**config.mk**
```make
export PLATFORM = ihp-sg13g2
export DESIGN_NAME = uart_rx_flat
export DESIGN_NICKNAME = d
export VERILOG_FILES = /design/src/rtl/uart_rx_if.sv /design/src/rtl/uart_rx.sv /design/src/flat_wrapper.sv
export SDC_FILE = /design/constraint.sdc
export NUM_CORES = 1
export LEC_CHECK = 0
export ABC_CLOCK_PERIOD_IN_PS = 1700
export BUFFER_PORTS_ARGS = -buffer_cell sg13g2_buf_2
export CAP_MARGIN = 0
export CORE_MARGIN = 30
export CORE_UTILIZATION = 25
export CTS_CLUSTER_DIAMETER = 150
export DETAILED_ROUTE_END_ITERATION = 6
export PLACE_DENSITY = 0.46
export REMOVE_ABC_BUFFERS = 1
export SLEW_MARGIN = 10
export SYNTH_ARGS = -nofsm -noshare
export SYNTH_HDL_FRONTEND = slang
export SYNTH_SLANG_ARGS = --single-unit
```
**constraint.sdc**
```tcl
create_clock -name clk -period 1.7 [get_ports clk]
set_input_delay 0 -clock clk [delete_from_list [all_inputs] [get_ports clk]]
set_output_delay 0 -clock clk [all_outputs]
set_load 0.02 [all_outputs]
```
**src/rtl/uart_rx_if.sv**
```systemverilog
// uart_rx_if: serial line, frame config and host handshake of the UART receiver
interface uart_rx_if;
  logic       rx;
  logic       eight;
  logic       pen;
  logic       ohel;
  logic       read;
  logic [7:0] rx_data;
  logic       rx_ready;
  logic       perr;
  logic       ferr;
  logic       ovf;
  modport slave (input rx, eight, pen, ohel, read, output rx_data, rx_ready, perr, ferr, ovf);
  modport master (output rx, eight, pen, ohel, read, input rx_data, rx_ready, perr, ferr, ovf);
endinterface

```
**src/rtl/uart_rx.sv**
```systemverilog
// uart_rx: mid-bit sampling UART receiver, 7/8 data bits, optional odd/even parity, ready/overrun flags
module uart_rx #(
  parameter int BAUD_DIV = 5208
) (
  input logic     clk,
  input logic     reset,
  uart_rx_if.slave bus
);
  localparam logic [2:0] IDLE = 3'd0, START = 3'd1, DATA = 3'd2, PARITY = 3'd3, STOP = 3'd4;
  localparam logic [15:0] HALF = 16'(BAUD_DIV / 2 - 1);
  localparam logic [15:0] FULL = 16'(BAUD_DIV - 1);
  logic        sync_q, rx_s_q;
  logic [2:0]  state_q, state_d;
  logic [15:0] cnt_q, cnt_d;
  logic [2:0]  bit_q, bit_d;
  logic [7:0]  sh_q, sh_d;
  logic        par_q, par_d;
  logic [2:0]  cfg_q, cfg_d;
  logic [7:0]  data_q, data_d;
  logic        rdy_q, rdy_d, perr_q, perr_d, ferr_q, ferr_d, ovf_q, ovf_d;
  logic        tick, last, done;
  logic [7:0]  data_new;
  always_comb begin
    tick     = cnt_q == (state_q == START ? HALF : FULL);
    last     = bit_q == (cfg_q[2] ? 3'd7 : 3'd6);
    done     = state_q == STOP && tick;
    data_new = cfg_q[2] ? sh_q : {1'b0, sh_q[7:1]};
    state_d  = state_q;
    cnt_d    = tick ? 16'd0 : cnt_q + 16'd1;
    bit_d    = bit_q;
    sh_d     = sh_q;
    par_d    = par_q;
    cfg_d    = cfg_q;
    case (state_q)
      IDLE: begin
        cnt_d = 16'd0;
        if (!rx_s_q) begin
          state_d = START;
          cfg_d   = {bus.eight, bus.pen, bus.ohel};
          sh_d    = 8'd0;
          bit_d   = 3'd0;
        end
      end
      START: if (tick) state_d = rx_s_q ? IDLE : DATA;
      DATA: if (tick) begin
        sh_d  = {rx_s_q, sh_q[7:1]};
        bit_d = bit_q + 3'd1;
        if (last) state_d = cfg_q[1] ? PARITY : STOP;
      end
      PARITY: if (tick) begin
        par_d   = rx_s_q;
        state_d = STOP;
      end
      STOP: if (tick) state_d = IDLE;
      default: state_d = IDLE;
    endcase
    data_d = done ? data_new : data_q;
    perr_d = done ? cfg_q[1] & (^data_new ^ par_q ^ cfg_q[0]) : perr_q;
    ferr_d = done ? ~rx_s_q : ferr_q;
    rdy_d  = done | (rdy_q & ~bus.read);
    ovf_d  = done ? rdy_q & ~bus.read : ovf_q & ~(rdy_q & bus.read);
  end
  always_ff @(posedge clk) begin
    if (!reset) begin
      sync_q  <= 1'b1;
      rx_s_q  <= 1'b1;
      state_q <= IDLE;
      cnt_q   <= 16'd0;
      bit_q   <= 3'd0;
      sh_q    <= 8'd0;
      par_q   <= 1'b0;
      cfg_q   <= 3'd0;
      data_q  <= 8'd0;
      rdy_q   <= 1'b0;
      perr_q  <= 1'b0;
      ferr_q  <= 1'b0;
      ovf_q   <= 1'b0;
    end else begin
      sync_q  <= bus.rx;
      rx_s_q  <= sync_q;
      state_q <= state_d;
      cnt_q   <= cnt_d;
      bit_q   <= bit_d;
      sh_q    <= sh_d;
      par_q   <= par_d;
      cfg_q   <= cfg_d;
      data_q  <= data_d;
      rdy_q   <= rdy_d;
      perr_q  <= perr_d;
      ferr_q  <= ferr_d;
      ovf_q   <= ovf_d;
    end
  end
  assign bus.rx_data  = data_q;
  assign bus.rx_ready = rdy_q;
  assign bus.perr     = perr_q;
  assign bus.ferr     = ferr_q;
  assign bus.ovf      = ovf_q;
endmodule
```
**src/flat_wrapper.sv**
```systemverilog
// flat-port wrapper written by rule: the top's interface ports become plain ports
module uart_rx_flat 
#(
  parameter int BAUD_DIV = 5208
)
  (clk, reset, bus_rx, bus_eight, bus_pen, bus_ohel, bus_read, bus_rx_data, bus_rx_ready, bus_perr, bus_ferr, bus_ovf);
  uart_rx_if bus_i ();
  input logic clk;
  input logic reset;
  input wire logic [$bits(bus_i.rx)-1:0] bus_rx;
  input wire logic [$bits(bus_i.eight)-1:0] bus_eight;
  input wire logic [$bits(bus_i.pen)-1:0] bus_pen;
  input wire logic [$bits(bus_i.ohel)-1:0] bus_ohel;
  input wire logic [$bits(bus_i.read)-1:0] bus_read;
  output wire logic [$bits(bus_i.rx_data)-1:0] bus_rx_data;
  output wire logic [$bits(bus_i.rx_ready)-1:0] bus_rx_ready;
  output wire logic [$bits(bus_i.perr)-1:0] bus_perr;
  output wire logic [$bits(bus_i.ferr)-1:0] bus_ferr;
  output wire logic [$bits(bus_i.ovf)-1:0] bus_ovf;
  assign bus_i.rx = bus_rx;
  assign bus_i.eight = bus_eight;
  assign bus_i.pen = bus_pen;
  assign bus_i.ohel = bus_ohel;
  assign bus_i.read = bus_read;
  assign bus_rx_data = bus_i.rx_data;
  assign bus_rx_ready = bus_i.rx_ready;
  assign bus_perr = bus_i.perr;
  assign bus_ferr = bus_i.ferr;
  assign bus_ovf = bus_i.ovf;
  uart_rx #(.BAUD_DIV(BAUD_DIV)) u_core (.clk(clk), .reset(reset), .bus(bus_i));
endmodule
```
**ihp-sg13g2_excerpts/config.mk**
```make
# Excerpt of ihp-sg13g2/config.mk
# A value set with ?= is a default, which the design's own settings replace.
export DONT_USE_CELLS += \
sg13g2_lgcp_1 \
sg13g2_sighold \
sg13g2_slgcp_1 \
sg13g2_dfrbp_2
export MIN_ROUTING_LAYER    ?= Metal2
export MAX_ROUTING_LAYER    ?= Metal5
```
**ihp-sg13g2_excerpts/tech.lef**
```lef
# Excerpt of ihp-sg13g2/lef/sg13g2_tech.lef
LAYER Metal1
  TYPE ROUTING ;
  DIRECTION HORIZONTAL ;
  PITCH 0.42 ;
  WIDTH 0.16 ;
END Metal1
LAYER Metal2
  TYPE ROUTING ;
  DIRECTION VERTICAL ;
  PITCH 0.48 ;
  WIDTH 0.20 ;
END Metal2
LAYER Metal3
  TYPE ROUTING ;
  DIRECTION HORIZONTAL ;
  PITCH 0.42 ;
  WIDTH 0.20 ;
END Metal3
LAYER Metal4
  TYPE ROUTING ;
  DIRECTION VERTICAL ;
  PITCH 0.48 ;
  WIDTH 0.20 ;
END Metal4
LAYER Metal5
  TYPE ROUTING ;
  DIRECTION HORIZONTAL ;
  PITCH 0.42 ;
  WIDTH 0.20 ;
END Metal5
# Excerpt of ihp-sg13g2/lef/sg13g2_stdcell.lef
SITE CoreSite
  CLASS CORE ;
  SIZE 0.48 BY 3.78 ;
END CoreSite
```
**ihp-sg13g2_excerpts/setRC.tcl**
```tcl
# Excerpt of ihp-sg13g2/setRC.tcl
# Resistance in kohm and capacitance in pF, per um of wire. Final timing uses extracted values instead.
set_layer_rc -layer Metal2 -resistance 2.53519E-03 -capacitance 1.69121E-04
set_layer_rc -layer Metal3 -resistance 1.54329E-03 -capacitance 1.82832E-04
set_layer_rc -layer Metal4 -resistance 6.31424E-04 -capacitance 1.66454E-04
set_layer_rc -layer Metal5 -resistance 6.84051E-04 -capacitance 8.57431E-05
set_wire_rc -signal -resistance 2.07259E-03 -capacitance 1.73072E-04
set_wire_rc -clock -resistance 2.48603E-03 -capacitance 1.44812E-04
```
**ihp-sg13g2_excerpts/cells.lib**
```liberty
/* Parts of the Liberty data used for synthesis and timing (excerpt, values as in the source). It
   holds, for a selection of cell families, the type with the most total area after synthesis (run
   1). It also covers part of the worst setup path after synthesis (run 1). Some of that path's arcs
   have their delay table, in full. Further tables are examples, with their first few index points
   only. Other cells, attributes and tables are omitted. */
/* ihp-sg13g2/lib/sg13g2_stdcell_typ_1p20V_25C.lib */
library (sg13g2_stdcell_typ_1p20V_25C) {
  delay_model : table_lookup;
  capacitive_load_unit (1,pf);
  leakage_power_unit : "1pW";
  time_unit : "1ns";
  voltage_unit : "1V";
  input_threshold_pct_fall : 50;
  input_threshold_pct_rise : 50;
  nom_temperature : 25;
  nom_voltage : 1.2;
  output_threshold_pct_fall : 50;
  output_threshold_pct_rise : 50;
  slew_lower_threshold_pct_fall : 20;
  slew_lower_threshold_pct_rise : 20;
  slew_upper_threshold_pct_fall : 80;
  slew_upper_threshold_pct_rise : 80;
  operating_conditions (sg13g2_stdcell_typ_1p20V_25C) {
    process : 1;
    temperature : 25;
    voltage : 1.2;
  }
  lu_table_template (TIMING_DELAY_7x7ds1) {
    variable_1 : input_net_transition;
    variable_2 : total_output_net_capacitance;
  }
  power_lut_template (passive_POWER_7x1ds1) {
    variable_1 : input_transition_time;
  }
  cell (sg13g2_a21oi_1) {
    area : 9.072;
    cell_leakage_power : 114.477;
    pin (Y) {
      direction : "output";
      function : "!((A1*A2)+B1)";
      max_capacitance : 0.3;
    }
    pin (A1) {
      direction : "input";
      capacitance : 0.00301392;
    }
    pin (A2) {
      direction : "input";
      capacitance : 0.00304949;
    }
    pin (B1) {
      direction : "input";
      capacitance : 0.00287829;
    }
  }
  cell (sg13g2_dfrbpq_1) {
    area : 48.9888;
    cell_leakage_power : 510.516;
    pin (Q) {
      direction : "output";
      function : "IQ";
      max_capacitance : 0.3;
      timing () {
        related_pin : "CLK";
        timing_sense : non_unate;
        timing_type : rising_edge;
        cell_rise (TIMING_DELAY_7x7ds1) {
          index_1 ("0.0186, 0.0966, 0.174, 0.3294, 0.6408, 1.263, 2.5074");
          index_2 ("0.001, 0.0234, 0.039, 0.0648, 0.108, 0.18, 0.3");
          values ( \
            "0.156312, 0.221556, 0.264872, 0.336742, 0.456284, 0.655461, 0.98727", \
            "0.193883, 0.259702, 0.303134, 0.374646, 0.494267, 0.693571, 1.02603", \
            "0.219552, 0.28525, 0.328671, 0.400172, 0.519756, 0.718981, 1.05283", \
            "0.258003, 0.323679, 0.367198, 0.438686, 0.558207, 0.75734, 1.0894", \
            "0.313349, 0.378983, 0.422406, 0.494019, 0.613563, 0.812697, 1.14462", \
            "0.389671, 0.455303, 0.498808, 0.570266, 0.689911, 0.889149, 1.22102", \
            "0.492522, 0.55849, 0.601935, 0.673454, 0.793027, 0.992345, 1.32417" \
          );
        }
      }
    }
    pin (CLK) {
      direction : "input";
      capacitance : 0.00276968;
      internal_power () {
        rise_power (passive_POWER_7x1ds1) {
          index_1 ("0.0186, 0.0966");
          values ( \
            "0.0110468, 0.0106605" \
          );
        }
      }
    }
    pin (D) {
      direction : "input";
      capacitance : 0.00141962;
    }
    pin (RESET_B) {
      direction : "input";
      capacitance : 0.00508666;
    }
    ff (IQ,IQN) {
      clear : "RESET_B'";
      clocked_on : "CLK";
      next_state : "D";
    }
  }
  cell (sg13g2_mux2_1) {
    area : 18.144;
    cell_leakage_power : 246.339;
    pin (X) {
      direction : "output";
      function : "(!S*A0)+(S*A1)";
      max_capacitance : 0.3;
    }
    pin (A0) {
      direction : "input";
      capacitance : 0.00278055;
    }
    pin (A1) {
      direction : "input";
      capacitance : 0.00288461;
    }
    pin (S) {
      direction : "input";
      capacitance : 0.00505031;
    }
  }
  cell (sg13g2_nand2_1) {
    area : 7.2576;
    pin (Y) {
      direction : "output";
      function : "!(A*B)";
      max_capacitance : 0.3;
      timing () {
        related_pin : "B";
        timing_sense : negative_unate;
        timing_type : combinational;
        cell_fall (TIMING_DELAY_7x7ds1) {
          index_1 ("0.0186, 0.0966, 0.174, 0.3294, 0.6408, 1.263, 2.5074");
          index_2 ("0.001, 0.0234, 0.039, 0.0648, 0.108, 0.18, 0.3");
          values ( \
            "0.0350609, 0.128175, 0.191859, 0.297118, 0.473446, 0.766725, 1.25585", \
            "0.0596944, 0.16506, 0.229528, 0.335047, 0.5114, 0.805367, 1.2942", \
            "0.0739712, 0.196359, 0.264002, 0.370969, 0.547623, 0.84148, 1.33094", \
            "0.0923331, 0.247586, 0.323694, 0.43819, 0.618674, 0.913244, 1.40263", \
            "0.116725, 0.327295, 0.421046, 0.55329, 0.750662, 1.05624, 1.54838", \
            "0.151386, 0.445147, 0.56843, 0.735453, 0.970356, 1.31214, 1.83084", \
            "0.202186, 0.606791, 0.781096, 1.00635, 1.30755, 1.72415, 2.31785" \
          );
        }
      }
    }
    pin (A) {
      direction : "input";
      capacitance : 0.00288593;
    }
    pin (B) {
      direction : "input";
      capacitance : 0.00297812;
    }
  }
  cell (sg13g2_nor2_1) {
    area : 7.2576;
    cell_leakage_power : 82.9235;
    pin (Y) {
      direction : "output";
      function : "!(A+B)";
      max_capacitance : 0.3;
    }
    pin (A) {
      direction : "input";
      capacitance : 0.00304068;
    }
    pin (B) {
      direction : "input";
      capacitance : 0.00291906;
    }
  }
  cell (sg13g2_xnor2_1) {
    area : 14.5152;
    cell_leakage_power : 194.767;
    pin (Y) {
      direction : "output";
      function : "!(A^B)";
      max_capacitance : 0.3;
    }
    pin (A) {
      direction : "input";
      capacitance : 0.00562179;
    }
    pin (B) {
      direction : "input";
      capacitance : 0.00508831;
    }
  }
}
```
# [After elaboration in Yosys (flattened, before gate mapping)]
# Cells that the tools add are included.
[word_totals] regBits=48 in_bits=7 output_inout_bits=12 elab_cells=66
[classes] addsub=2 n_eq_ne=12 mux=19 n_bitwise=11 n_reduce_logical=9
[op_table] operator="$mux 3" count=9
[op_table] operator="$mux 8" count=3
[op_table] operator="$add 16x1->16 const B" count=1
[op_table] operator="$eq 16x16->1" count=1
[op_table] operator="$pmux 8 s2" count=1
[op_table] operator="$pmux 3 s5" count=1
[op_table] operator="$mux 13" count=1
[op_table] operator="$ne 2x1->1 const B" count=5
[op_table] operator="$reduce_xor 8->1" count=1
[op_table] operator="$eq 3x2->1 const B" count=2
[op_table] operator="$pmux 3 s2" count=1
[op_table] operator="$reduce_and 6->1" count=1
[op_table] operator="$and 1x1->1" count=4
[op_table] operator="$not 1->1" count=4
[op_table] operator="$reduce_and 2->1" count=2
[op_table] operator="$add 3x1->3 const B" count=1
[op_table] operator="$eq 3x1->1 const B" count=1
[op_table] operator="$eq 3x3->1" count=1
[op_table] operator="$eq 3x3->1 const B" count=1
[op_table] operator="$logic_not 3->1" count=1
[op_table] operator="$reduce_and 3->1" count=1
[op_table] operator="$reduce_or 3->1" count=1
[op_table] operator="$mux 1" count=2
[op_table] operator="$mux 2" count=1
[op_table] operator="5 further kinds" count=6

# [Depth between registers and ports, before layout]
# Gate-level depths: netlist (run 1).
[depth] word_depth=5 mapped_depth=9 ltp_nobuf=6

# [Worst setup path after synthesis (run 1)]
# Ideal clock, no wire load.
[synth_timing] kind="register to register" start="register u_core.cnt_q[4]" end="register u_core.sh_q[0]" setup_ps=126 t_arrival_ps=1123 t_required_ps=1574 setup_slack_ps=451 path_stages_with_launch=7 n_path_buf=0 period_less_slack_ps=1249 cell_sequence="dfrbpq_1 nand3b_1 or4_1 mux2_2 nor4_2 nand2_1 a21oi_1"
[synth_via] elab_chain_len=3
[synth_rtl] item="start: declaration" line_no="uart_rx.sv:14" source="logic [15:0] cnt_q, cnt_d;"
[synth_rtl] item="start signal: assignment" line_no="uart_rx.sv:82" source="cnt_q <= cnt_d;"
[synth_rtl] item="$eq 16x16->1" line_no="uart_rx.sv:24" source="tick = cnt_q == (state_q == START ? HALF : FULL);"
[synth_rtl] item="$ne 2x1->1 (no line)"
[synth_rtl] item="$reduce_and 3->1 (no line)"
[synth_rtl] item="end signal: assignment" line_no="uart_rx.sv:70" source="sh_q <= 8'd0;"
[synth_rtl] item="end signal: assignment" line_no="uart_rx.sv:84" source="sh_q <= sh_d;"
[synth_rtl] item="end: declaration" line_no="uart_rx.sv:16" source="logic [7:0] sh_q, sh_d;"
# Every way passes these cells.
# A chain may end at the register's enable or synchronous reset.

# [Final worst setup path (run 1)]
[layout_timing] start="register u_core.cnt_q[4]" end="register u_core.data_q[7], in the netlist u_core.bus.rx_data[7]"
[layout_via] elab_chain_len=2
[layout_rtl] item="$eq 16x16->1" line_no="uart_rx.sv:24"
[layout_rtl] item="$logic_and 1x1->1" line_no="uart_rx.sv:26" source="done = state_q == STOP && tick;"
[layout_rtl] item="end signal: assignment" line_no="uart_rx.sv:87" source="data_q <= data_d;"
[layout_rtl] item="end: declaration" line_no="uart_rx.sv:19" source="logic [7:0] data_q, data_d;"
# Every way passes these cells.

# [The excerpt's cells in the synthesized netlist (run 1)]
[synth_cells_by_type] cell="dfrbpq_1" count=48 total_area_um2=2351.5
[synth_cells_by_type] cell="nor2_1" count=35 total_area_um2=254.0
[synth_cells_by_type] cell="xnor2_1" count=17 total_area_um2=246.8
[synth_cells_by_type] cell="mux2_1" count=10 total_area_um2=181.4
[synth_cells_by_type] cell="a21oi_1" count=16 total_area_um2=145.2
[synth_cells_by_type] cell="nand2_1" count=20 total_area_um2=145.2
[synth_cells_by_type] cell="other types (27)" count=126 total_area_um2=1264.5
[synth_cells_by_type] cell="all cells" count=272 total_area_um2=4588.5

# [Worst setup path after synthesis (run 1), arc by arc]
# Ideal clock, no wire load.
[synth_path_start] kind="register to register" launch_clk_at_ns=0.0000
[synth_arcs] cell="dfrbpq_1" arc="CLK -> Q" edges="rise -> rise" input_transition_ns=0.0000 load_pF=0.0254 arc_delay_ns=0.2181 out_arrival_ns=0.2181
[synth_arcs] cell="nand3b_1" arc="C -> Y" edges="rise -> fall" input_transition_ns=0.1113 load_pF=0.0054 arc_delay_ns=0.1169 out_arrival_ns=0.3350
[synth_arcs] cell="or4_1" arc="C -> X" edges="fall -> fall" input_transition_ns=0.0775 load_pF=0.0027 arc_delay_ns=0.1923 out_arrival_ns=0.5273
[synth_arcs] cell="mux2_2" arc="A0 -> X" edges="fall -> fall" input_transition_ns=0.0414 load_pF=0.0140 arc_delay_ns=0.1521 out_arrival_ns=0.6794
[synth_arcs] cell="nor4_2" arc="C -> Y" edges="fall -> rise" input_transition_ns=0.0532 load_pF=0.0283 arc_delay_ns=0.2666 out_arrival_ns=0.9460
[synth_arcs] cell="nand2_1" arc="B -> Y" edges="rise -> fall" input_transition_ns=0.3038 load_pF=0.0030 arc_delay_ns=0.1027 out_arrival_ns=1.0487
[synth_arcs] cell="a21oi_1" arc="A2 -> Y" edges="fall -> rise" input_transition_ns=0.0645 load_pF=0.0014 arc_delay_ns=0.0740 out_arrival_ns=1.1227
[synth_path_end] t_arrival_ns=1.1227 t_required_ns=1.5738 setup_slack_ns=0.4512

==> qor.yml, run 1 <==
setup_path:
  cp_data_arrival_time_ns: 1.59
  setup.worst_path.class: "flop to flop"
  crit_required_ns: 1.80
  worstSetupEndpointType: "flop"
  crit_path_max_fanout: 8
  setup.worst_path.start_class: "flop"
sta:
  post-route-worst-setup-slack_ns: 0.207
  final_hold_viol_count: 0
  unrepaired_setup_endpoints_after_global_routing: "false"
  max-slew-margin-rel: 0.903
  slew_violations: 0
  tns_ns: 0
  worst_slew_pin_slew_ns: 0.244
  fanout_violations: 0
  clock-skew-final_ns: 0.00755
  setup_viol_count_final: 0
  finalWorstPathRequiredPeriod_ns: 1.49
  fmax_mhz: 670
  layout_worst_path_cycle_share: 0.878
grt:
  grt_pass1_wl_mm: 12.1
  antenna_found_initial: 0
  gr-max-usage-layer: "Metal2"
  globalRoute.totalOverflow: 0
  grt_util_metal2: 0.0692
  grt_use_metal3: 0.0440
  grt_util_all_layers: 0.0276
  grt_start_max_net_pins: 9
  use_metal4: 0
  first_global_vias: 1988
floorplanning:
  rows: 35
  die_h_um: 195
  area_inside_the_core_boundary_um2: 17800
  chipWidth_um: 195
  die_area_um2: 38200
  nWellTaps: 0
  design.portCount: 19
  effective_utilization_at_floorplan: 0.257
cells_and_area:
  insertedDiodeCount: 0
  final_layout_size_suffix_gt1_frac: 0.0989
  footprint_of_the_multi_input_gates_um2: 2060
  final_std_cells_w_o_fill: 354
  syn2layout_area_growth_pct: 15.3
  fillerInstances: 1221
  ff_latch_area_um2: 2350
  nets: 363
  finish.instance_area_um2: 5290
power:
  internal_power_w: 0.00182
  share_clk_of_total_power: 0.202
  power.sequential.fraction: 0.722
  post-layout-total-power_w: 0.00217
  sw_frac_of_total: 0.163
  ir_worst_vdd_uv: 5210
  power-per-cell-area_nw_per_um2: 411
  power.static_leakage_nw: 795
  combinationalPowerShare: 0.075
  p_sw_w: 0.000353
detailed_routing:
  wl_metal2_mm: 4.36
  route.detailed.wl_per_inst_um: 21.2
  drt_iter0_drc: 84
  first_pass_iters: 5
  drc_errors: 0
  routed_via_density: 5.24
  metal4_length_um: 48
  final_antenna_net_count: 0
  wl_mm: 7.51
  detailroute.wirelength.metal3_mm: 3.11
  vias: 1855
placement:
  dpl_cell_area_um2: 5110
  detailed_placement_wirelength_estimate_mm: 5.65
  numPlacedInstances: 342
  dpl_worst_slack_ns: 0.202
  weighted_congestion_at_the_end_of_routability_driven_global_placement: 0.478
  port_buffers: 18
yosys:
  post_synth_inst_count: 272
  yosysWarnings: 1
  main_combinational_cell_family_by_area_after_synthesis: "simple AND/OR/NAND/NOR gates"
  distinct_cell_type_count_of_the_synthesized_netlist: 33
  postSynthRegisterBits: 48
  synthFlopType: "sg13g2_dfrbpq_1"
  synthMostInstantiatedCell: "sg13g2_dfrbpq_1"
  synth_top_cells_by_area: "sg13g2_dfrbpq_1 (51%), sg13g2_nor2_1 (5.5%), sg13g2_xnor2_1 (5.4%), sg13g2_mux2_1 (4.0%), sg13g2_a21oi_1 (3.2%)"
  synth_compound_area_frac: 0.0569
  synthTopCellsByCount: "sg13g2_dfrbpq_1 (48), sg13g2_nor2_1 (35), sg13g2_nand2_1 (20)"
  synth_area_leader_cell: "sg13g2_dfrbpq_1"
  area_fraction_in_and_or_nand_and_nor_cells_after_synthesis: 0.267
  yosys.area.top_type_share: 0.512
  synthMuxAreaShare: 0.0439
  synth-xor-area-share: 0.0822
  syn-mean-instance-area_um2: 16.9
  area_of_the_mapped_netlist_um2: 4590
  ys_seq_area_frac: 0.512
status:
  status: "completed"
clock_network:
  clock_latency_reported_for_the_late_side_of_the_worst_skew_pair_ns: 0.23
  clock_sinks: 48
  clk_path_buf_depth: 2
  h_tree_lvl_count: 3
  cts_buffers: 9
  clock_root_buffer_master: "sg13g2_buf_4"
  clkSlewWorstSetupHoldPaths_ns: 0.05
  tritoncts: "built"
hold_path:
  holdCritPathClass: "primary input to flop"
job:
  maxCapViolations: 0
[placed cells by master, fill, tap and decap left out, drive strengths merged, types with 3 or more instances in the layout]
master and instances:
a21oi 18, a22oi 3, and2 17, and3 3, and4 3, buf 46, dfrbpq 48, dlygate4sd3 3
inv 8, mux2 11, nand2 20, nand2b 9, nand3 13, nand4 5, nor2 35, nor2b 8
nor3 15, nor4 4, o21ai 6, tiehi 48, xnor2 17, xor2 9
[layer usage]
metal	share of wire	vias to the layer above
Metal3	0.41	7
Metal2	0.58	785
Metal5	0	-
Metal4	0.0064	0
Metal1	-	1063
[layout make-up]
class,count,share of cell area
sequential,48,0.445
multi-input combinational,201,0.390
timing repair buffer,40,0.0662
tie,48,0.0659
clock buffer,9,0.0247
inverter,8,0.00823
[through the flow]
| step | hold WS [ns] | util |
|---|---|---|
| after floorplan | 0.0733 | - |
| after global placement | 0.164 | 0.286 |
| after detailed placement | 0.165 | 0.286 |
| after CTS | 0.0124 | 0.295 |
| after global routing | 0.00892 | 0.296 |
| final | 0.0356 | 0.296 |
[path summary, 6_finish.rpt]
kind	from	endpoint	slack [ns]	depth (start not counted)
worst min-delay path	bus_pen	u_core.cfg_q[1]	0.04	3
worst max-delay path	u_core.cnt_q[4]	u_core.bus.rx_data[7]	0.21	7
worst min register to register	u_core.sync_q	u_core.rx_s_q	0.28	1
worst max register to register	u_core.cnt_q[4]	u_core.bus.rx_data[7]	0.21	7
[registers in the layout, indices dropped and copies added, names as in the netlist]
| register | flops |
|---|---|
| u_core.bus.ferr | 1 |
| u_core.bit_q | 3 |
| u_core.rx_s_q | 1 |
| u_core.cfg_q | 3 |
| u_core.cnt_q | 16 |
| u_core.sync_q | 1 |
| u_core.state_q | 3 |
| u_core.bus.perr | 1 |
| u_core.bus.rx_data | 8 |
| u_core.sh_q | 8 |
| u_core.bus.rx_ready | 1 |
| u_core.bus.ovf | 1 |
| u_core.par_q | 1 |
[critical path: stages, from the launching register on]
cell             delay (ns)
sg13g2_dfrbpq_1        0.27
sg13g2_nand3b_1        0.14
sg13g2_or4_1           0.21
sg13g2_mux2_2          0.17
sg13g2_nor3_2          0.21
sg13g2_buf_1           0.18
sg13g2_nand3_1         0.10
sg13g2_a21oi_1         0.08
[what timing repair did]
action	in CTS	in global routing
setup buffers	0	0
hold endpoints to repair	3	1
hold buffers	2	1
resized for setup	0	0
[cells by family after synthesis]
group	after synthesis
flops	48
mux	11
xor+xnor	26
buf+inv	22
compound gates	27
simple gates	137
other cells	1
[power by group through the flow]
stage | clock (W) | combinational, W | sequential [W]
2_1_floorplan | 0 | 0.000118 | 0.00158
3_3_place_gp | 0 | 0.000161 | 0.00159
3_5_place_dp | 0 | 0.000159 | 0.00159
4_1_cts | 0.000470 | 0.000163 | 0.00157
5_1_grt | 0.000514 | 0.000186 | 0.00157
6_report | 0.000439 | 0.000164 | 0.00157
Note: power is estimated with default switching activity, not from simulation.
==> inputs of run 2 (changes only) <==
Settings changed: PLACE_DENSITY 0.46 to 0.41.
==> run 2 against run 1 <==
  * Cell area grew 0.10%
  * Global-route usage grew 0.065 points
  * Hold slack gained 0.0027 ns
  * Wire length grew 2.4%
  * Final cell count shrank 0.56%
  * Sequential share of layout area is essentially flat
  * Largest cell class unchanged
  * Highest routed layer unchanged
==> qor.yml, run 2 (synthesis results as in run 1) <==
cells_and_area:
  register_with_the_most_flip_flops: "u_core.cnt_q"
  syn2layout_area_growth_pct: 15.4
  nets: 361
  layout.cells.most_common_list: "sg13g2_dfrbpq_1 (48), sg13g2_tiehi (48), sg13g2_nor2_1 (35), sg13g2_nand2_1 (20), sg13g2_buf_2 (20)"
  number_of_flip_flops_under_the_largest_register_name: 16
  insertedDiodeCount: 0
  final_layout_size_suffix_gt1_frac: 0.108
  fillerInstances: 1215
power:
  p_sw_w: 0.000362
  power.static_leakage_nw: 796
  internal_power_w: 0.00182
  power-per-cell-area_nw_per_um2: 412
  share_clk_of_total_power: 0.206
  combinationalPowerShare: 0.076
  sw_frac_of_total: 0.166
  ir_worst_vdd_uv: 3480
  power.sequential.fraction: 0.719
floorplanning:
  nWellTaps: 0
  die_area_um2: 38200
  rows: 35
  chipWidth_um: 195
  design.portCount: 19
  area_inside_the_core_boundary_um2: 17800
  effective_utilization_at_floorplan: 0.257
  die_h_um: 195
clock_network:
  cts_buffers: 9
  cts_setup_buffers: 0
  clock_sinks: 48
  clkSlewWorstSetupHoldPaths_ns: 0.05
  h_tree_lvl_count: 3
  tritoncts: "built"
  clk_path_buf_depth: 2
  clock_root_buffer_master: "sg13g2_buf_4"
  clock_latency_reported_for_the_late_side_of_the_worst_skew_pair_ns: 0.23
setup_path:
  critical_path.slowest_cell: "sg13g2_nor3_2"
  crit_path_max_fanout: 8
  worst_path_dominant_cell_family: "simple AND/OR/NAND/NOR gates"
  timing.critical_path.cells: "nand3b_1, or4_1, mux2_2, nor3_2, buf_1, nor2_1, nor3_1"
  crit_required_ns: 1.80
  worst_path_largest_cell_delay_ns: 0.28
  worstSetupEndpointType: "flop"
  cp_data_arrival_time_ns: 1.60
  setup.worst_path.class: "flop to flop"
  setup.worst_path.start_class: "flop"
  cp_num_buf_inv: 1
placement:
  weighted_congestion_at_the_end_of_routability_driven_global_placement: 0.477
  dpl_worst_slack_ns: 0.216
  port_buffers: 18
  detailed_placement_wirelength_estimate_mm: 5.83
hold_path:
  holdCritPathClass: "primary input to flop"
detailed_routing:
  wl_mm: 7.69
  first_pass_iters: 4
  route.detailed.wl_per_inst_um: 21.9
  drc_errors: 0
  vias: 1852
  drt_iter0_drc: 56
  final_antenna_net_count: 0
  routed_via_density: 5.26
status:
  status: "completed"
grt:
  globalRoute.totalOverflow: 0
  grt_start_max_net_pins: 9
  first_global_vias: 1984
  grt_pass1_wl_mm: 12.4
  antenna_found_initial: 0
  grt_util_all_layers: 0.0283
sta:
  final_hold_viol_count: 0
  clock-skew-final_ns: 0.00802
  finalWorstPathRequiredPeriod_ns: 1.50
  fanout_violations: 0
  post-route-worst-setup-slack_ns: 0.196
  layout_worst_path_cycle_share: 0.884
  worst_slew_pin_slew_ns: 0.328
  unrepaired_setup_endpoints_after_global_routing: "false"
  max-slew-margin-rel: 0.869
  fmax_mhz: 665
  setup_viol_count_final: 0
  slew_violations: 0
  tns_ns: 0
job:
  maxCapViolations: 0
-- run 2: changes by cell type in the layout (fill, tap and decap cells not counted) --
cell | before | now
sg13g2_buf_2 | 18 | 20
sg13g2_buf_1 | 19 | 14
sg13g2_buf_8 | 0 | 1
-- run 2: worst register-to-register path, stage delays in order, from the launching register on --
cell	delay (ns)
sg13g2_dfrbpq_1	0.26
sg13g2_nand3b_1	0.13
sg13g2_or4_1	0.20
sg13g2_mux2_2	0.16
sg13g2_nor3_2	0.28
sg13g2_buf_1	0.20
sg13g2_nor2_1	0.05
sg13g2_nor3_1	0.09
-- run 2: layout make-up --
type,count,area [µm²],share of cell area
clock buffer,9,131,0.0247
inverter,8,43.5,0.00822
multi-input combinational,201,2060,0.390
sequential,48,2350,0.444
tie,48,348,0.0658
timing repair buffer,38,356,0.0672
-- run 2: final timing paths --
path | start | end | slack [ns] | cells past startpoint
setup reg to reg | u_core.cnt_q[4] | u_core.bus.rx_data[1] | 0.20 | 7
hold / removal | bus_pen | u_core.cfg_q[1] | 0.04 | 3
hold reg to reg | u_core.sync_q | u_core.rx_s_q | 0.27 | 1
setup / recovery | u_core.cnt_q[4] | u_core.bus.rx_data[1] | 0.20 | 7
-- run 2: repair_timing --
| action | 4_1_cts | 5_1_grt |
|---|---|---|
| hold buffers | 3 | 0 |
| hold endpoints to repair | 4 | 0 |
| gates resized for setup | 0 | 0 |
-- run 2: layer usage --
metal,up-vias,global-route usage,wire (µm)
Metal1,1060,-,-
Metal2,784,0.0688,4340
Metal3,8,0.0467,3320
Metal4,0,0,30
Metal5,-,0,0
-- run 2: metrics by stage --
stage | instances | hold WS [ns] | power, W | util | cell area, µm²
after global routing | 352 | 0.0180 | 0.00227 | 0.297 | 5290
after global placement | 340 | 0.166 | 0.00175 | 0.287 | 5110
final | 352 | 0.0383 | 0.00218 | 0.297 | 5290
after CTS | 352 | 0.0256 | 0.00221 | 0.297 | 5290
after floorplan | 305 | 0.0733 | 0.00170 | - | 4810
after detailed placement | 340 | 0.167 | 0.00175 | 0.287 | 5110
-- run 2: power by group through the flow --
stage | Combinational (W) | Clock [W] | Sequential, W
after floorplan | 0.000118 | 0 | 0.00158
after CTS | 0.000166 | 0.000479 | 0.00157
after global routing | 0.000185 | 0.000516 | 0.00157
after detailed placement | 0.000161 | 0 | 0.00159
final | 0.000165 | 0.000448 | 0.00157
after global placement | 0.000163 | 0 | 0.00159
==> inputs of run 3 (changes only) <==
Settings changed: ABC_AREA set to 1, ABC_CLOCK_PERIOD_IN_PS 1700 to not set, SLEW_MARGIN 10 to not set.
==> run 3 against run 2 <==
  * Final cell count increased by 13%
  * Critical path depth rose by 3
  * Register-to-register slack improved by 0.05 ns
  * Fmax rose by 3.5%
  * Combinational power grew to 2.8 times the previous value
  * Cell area rose by 0.31%
  * Clock power hardly changed
  * Largest cell class unchanged
  * Setup slack gained 0.051 ns
  * Die area decreased by 0.71%
  * Sequential share of layout area decreased by 0.14 points
  * Global-route usage rose by 0.18 points
  * Synthesized cell count grew 15%
==> qor.yml, run 3 <==
setup_path:
  crit_path_max_fanout: 8
  cp_num_buf_inv: 2
  timing.critical_path.cells: "inv_1, nor3_2, nand4_1, a21oi_1, nand2_2, a21oi_2, nand2_1, buf_1, nand2_1, a21oi_1"
  end_of_the_worst_register_to_register_path: "u_core.sh_q[3]"
  setup.worst_path.start_class: "flop"
  rr_startpoint: "u_core.state_q[0]"
  worstSetupEndpointType: "flop"
  timing.reg2reg.setup_slack_ns: 0.25
  setup.worst_path.class: "flop to flop"
  crit_required_ns: 1.81
  r2r.worst_path.cells: 10
  cp_data_arrival_time_ns: 1.56
  worst_path_dominant_cell_family: "simple AND/OR/NAND/NOR gates"
  critical_path.slowest_cell: "sg13g2_dfrbpq_1"
  worst_path_largest_cell_delay_ns: 0.23
placement:
  port_buffers: 18
  detailed_placement_wirelength_estimate_mm: 6.31
  weighted_congestion_at_the_end_of_routability_driven_global_placement: 0.479
  dpl_worst_slack_ns: 0.198
detailed_routing:
  drc_errors: 0
  routed_via_density: 5.16
  final_antenna_net_count: 0
  first_pass_iters: 4
  drt_iter0_drc: 50
  vias: 2050
  wl_mm: 8.03
  route.detailed.wl_per_inst_um: 20.2
sta:
  fanout_violations: 0
  final_hold_viol_count: 0
  worst_slew_pin_slew_ns: 0.281
  setup_viol_count_final: 0
  layout_worst_path_cycle_share: 0.855
  max-slew-margin-rel: 0.888
  hold_ws_ns: 0.268
  fmax_mhz: 688
  clock-skew-final_ns: 0.00426
  finalWorstPathRequiredPeriod_ns: 1.45
  post-route-worst-setup-slack_ns: 0.247
  tns_ns: 0
  slew_violations: 0
  unrepaired_setup_endpoints_after_global_routing: "false"
hold_path:
  worst_hold_path.endpoint: "u_core.rx_s_q"
  holdCritPathClass: "flop to flop"
  min_delay_path_depth: 1
  worstHoldStart: "u_core.sync_q"
yosys:
  syn-mean-instance-area_um2: 14.5
  distinct_cell_type_count_of_the_synthesized_netlist: 26
  synthMuxAreaShare: 0
  yosysWarnings: 1
  area_of_the_mapped_netlist_um2: 4540
  synth_area_leader_cell: "sg13g2_dfrbpq_1"
  synth_top_cells_by_area: "sg13g2_dfrbpq_1 (52%), sg13g2_nand2_1 (8.5%), sg13g2_a21oi_1 (6.6%), sg13g2_nor2_1 (6.6%), sg13g2_inv_1 (4.6%)"
  postSynthRegisterBits: 48
  synth-xor-area-share: 0.0224
  synthFlopType: "sg13g2_dfrbpq_1"
  ys_seq_area_frac: 0.518
  main_combinational_cell_family_by_area_after_synthesis: "simple AND/OR/NAND/NOR gates"
  synthTopCellsByCount: "sg13g2_nand2_1 (53), sg13g2_dfrbpq_1 (48), sg13g2_nor2_1 (41)"
  area_fraction_in_and_or_nand_and_nor_cells_after_synthesis: 0.281
  synth_compound_area_frac: 0.119
  post_synth_inst_count: 313
  yosys.area.top_type_share: 0.518
  synthMostInstantiatedCell: "sg13g2_nand2_1"
clock_network:
  clock_sinks: 48
  clock_root_buffer_master: "sg13g2_buf_4"
  clock_latency_reported_for_the_late_side_of_the_worst_skew_pair_ns: 0.23
  clkSlewWorstSetupHoldPaths_ns: 0.05
  cts_buffers: 9
  cts_setup_buffers: 0
  clk_path_buf_depth: 2
  h_tree_lvl_count: 3
  tritoncts: "built"
power:
  internal_power_w: 0.00194
  ir_worst_vdd_uv: 6280
  share_clk_of_total_power: 0.176
  power.static_leakage_nw: 784
  p_sw_w: 0.000592
  power.sequential.fraction: 0.644
  sw_frac_of_total: 0.234
  power-per-cell-area_nw_per_um2: 477
  combinationalPowerShare: 0.180
job:
  maxCapViolations: 0
cells_and_area:
  layout.cells.most_common_list: "sg13g2_nand2_1 (52), sg13g2_dfrbpq_1 (48), sg13g2_tiehi (48), sg13g2_nor2_1 (41), sg13g2_inv_1 (38)"
  nets: 406
  register_with_the_most_flip_flops: "u_core.cnt_q"
  final_layout_size_suffix_gt1_frac: 0.108
  mostFrequentLayoutCell: "sg13g2_nand2_1"
  number_of_flip_flops_under_the_largest_register_name: 16
  insertedDiodeCount: 0
  syn2layout_area_growth_pct: 16.9
  fillerInstances: 1244
floorplanning:
  design.portCount: 19
  chipWidth_um: 195
  nWellTaps: 0
  rows: 35
  area_inside_the_core_boundary_um2: 17800
  effective_utilization_at_floorplan: 0.255
  die_h_um: 195
  die_area_um2: 37900
grt:
  use_metal4: 0
  grt_util_all_layers: 0.0301
  antenna_found_initial: 0
  grt_start_max_net_pins: 9
  grt_use_metal3: 0.0509
  first_global_vias: 2179
  gr-max-usage-layer: "Metal2"
  globalRoute.totalOverflow: 0
  grt_util_metal2: 0.0717
  grt_pass1_wl_mm: 13.2
status:
  status: "completed"
[run 3: area by class of cell]
cell class              instances  area, µm²  share of cell area
multi-input cells             218       1920               0.361
inverters                      38        207              0.0389
tie cells                      48        348              0.0656
clock buffers                   9        131              0.0246
flip-flops and latches         48       2350               0.443
repair buffers                 36        354              0.0666
[run 3: cells by family after synthesis]
| family | Yosys count |
|---|---|
| buffers and inverters | 46 |
| AOI/OAI and AO/OA | 58 |
| other | 1 |
| and+or+nand+nor | 153 |
| DFF | 48 |
| xor gates and xnor gates | 7 |
[run 3: power groups by stage]
stage	clock network, W	registers [W]	logic [W]
2_1_floorplan	0	0.00165	0.000330
3_3_place_gp	0	0.00165	0.000462
3_5_place_dp	0	0.00165	0.000459
4_1_cts	0.000474	0.00163	0.000469
5_1_grt	0.000525	0.00163	0.000525
6_report	0.000445	0.00163	0.000457
[run 3: routing by layer]
metal	routed length [µm]	vias to the layer above
Metal5	0	-
Metal4	42	0
Metal3	3550	10
Metal2	4450	867
Metal1	-	1173
[run 3: worst max path at each step]
stage	startpoint	end	slack, ns	cells past startpoint
after floorplan	u_core.cnt_q[2]	u_core.bus.rx_data[3]	0.33	8
after global placement	u_core.state_q[0]	u_core.sh_q[3]	0.21	10
after global routing	u_core.state_q[0]	u_core.bus.rx_data[5]	0.02	10
after CTS	u_core.state_q[0]	u_core.sh_q[3]	0.17	10
after detailed placement	u_core.state_q[0]	u_core.sh_q[6]	0.20	10
final	u_core.state_q[0]	u_core.sh_q[3]	0.25	10
[run 3: per-stage QoR]
step	util	total power (W)	cells	instance area (µm²)
global placement	0.286	0.00212	382	5080
detailed placement	0.286	0.00211	382	5080
floorplan	-	0.00198	352	4820
CTS	0.298	0.00257	397	5310
global route	0.299	0.00268	397	5310
finish	0.299	0.00253	397	5310
[run 3: what timing repair did]
| action | in CTS | in global routing |
|---|---|---|
| hold buffers | 6 | 0 |
| setup endpoints to repair | 0 | 3 |
| endpoints found under the hold margin | 6 | 0 |
| gates resized for setup | 0 | 1 |
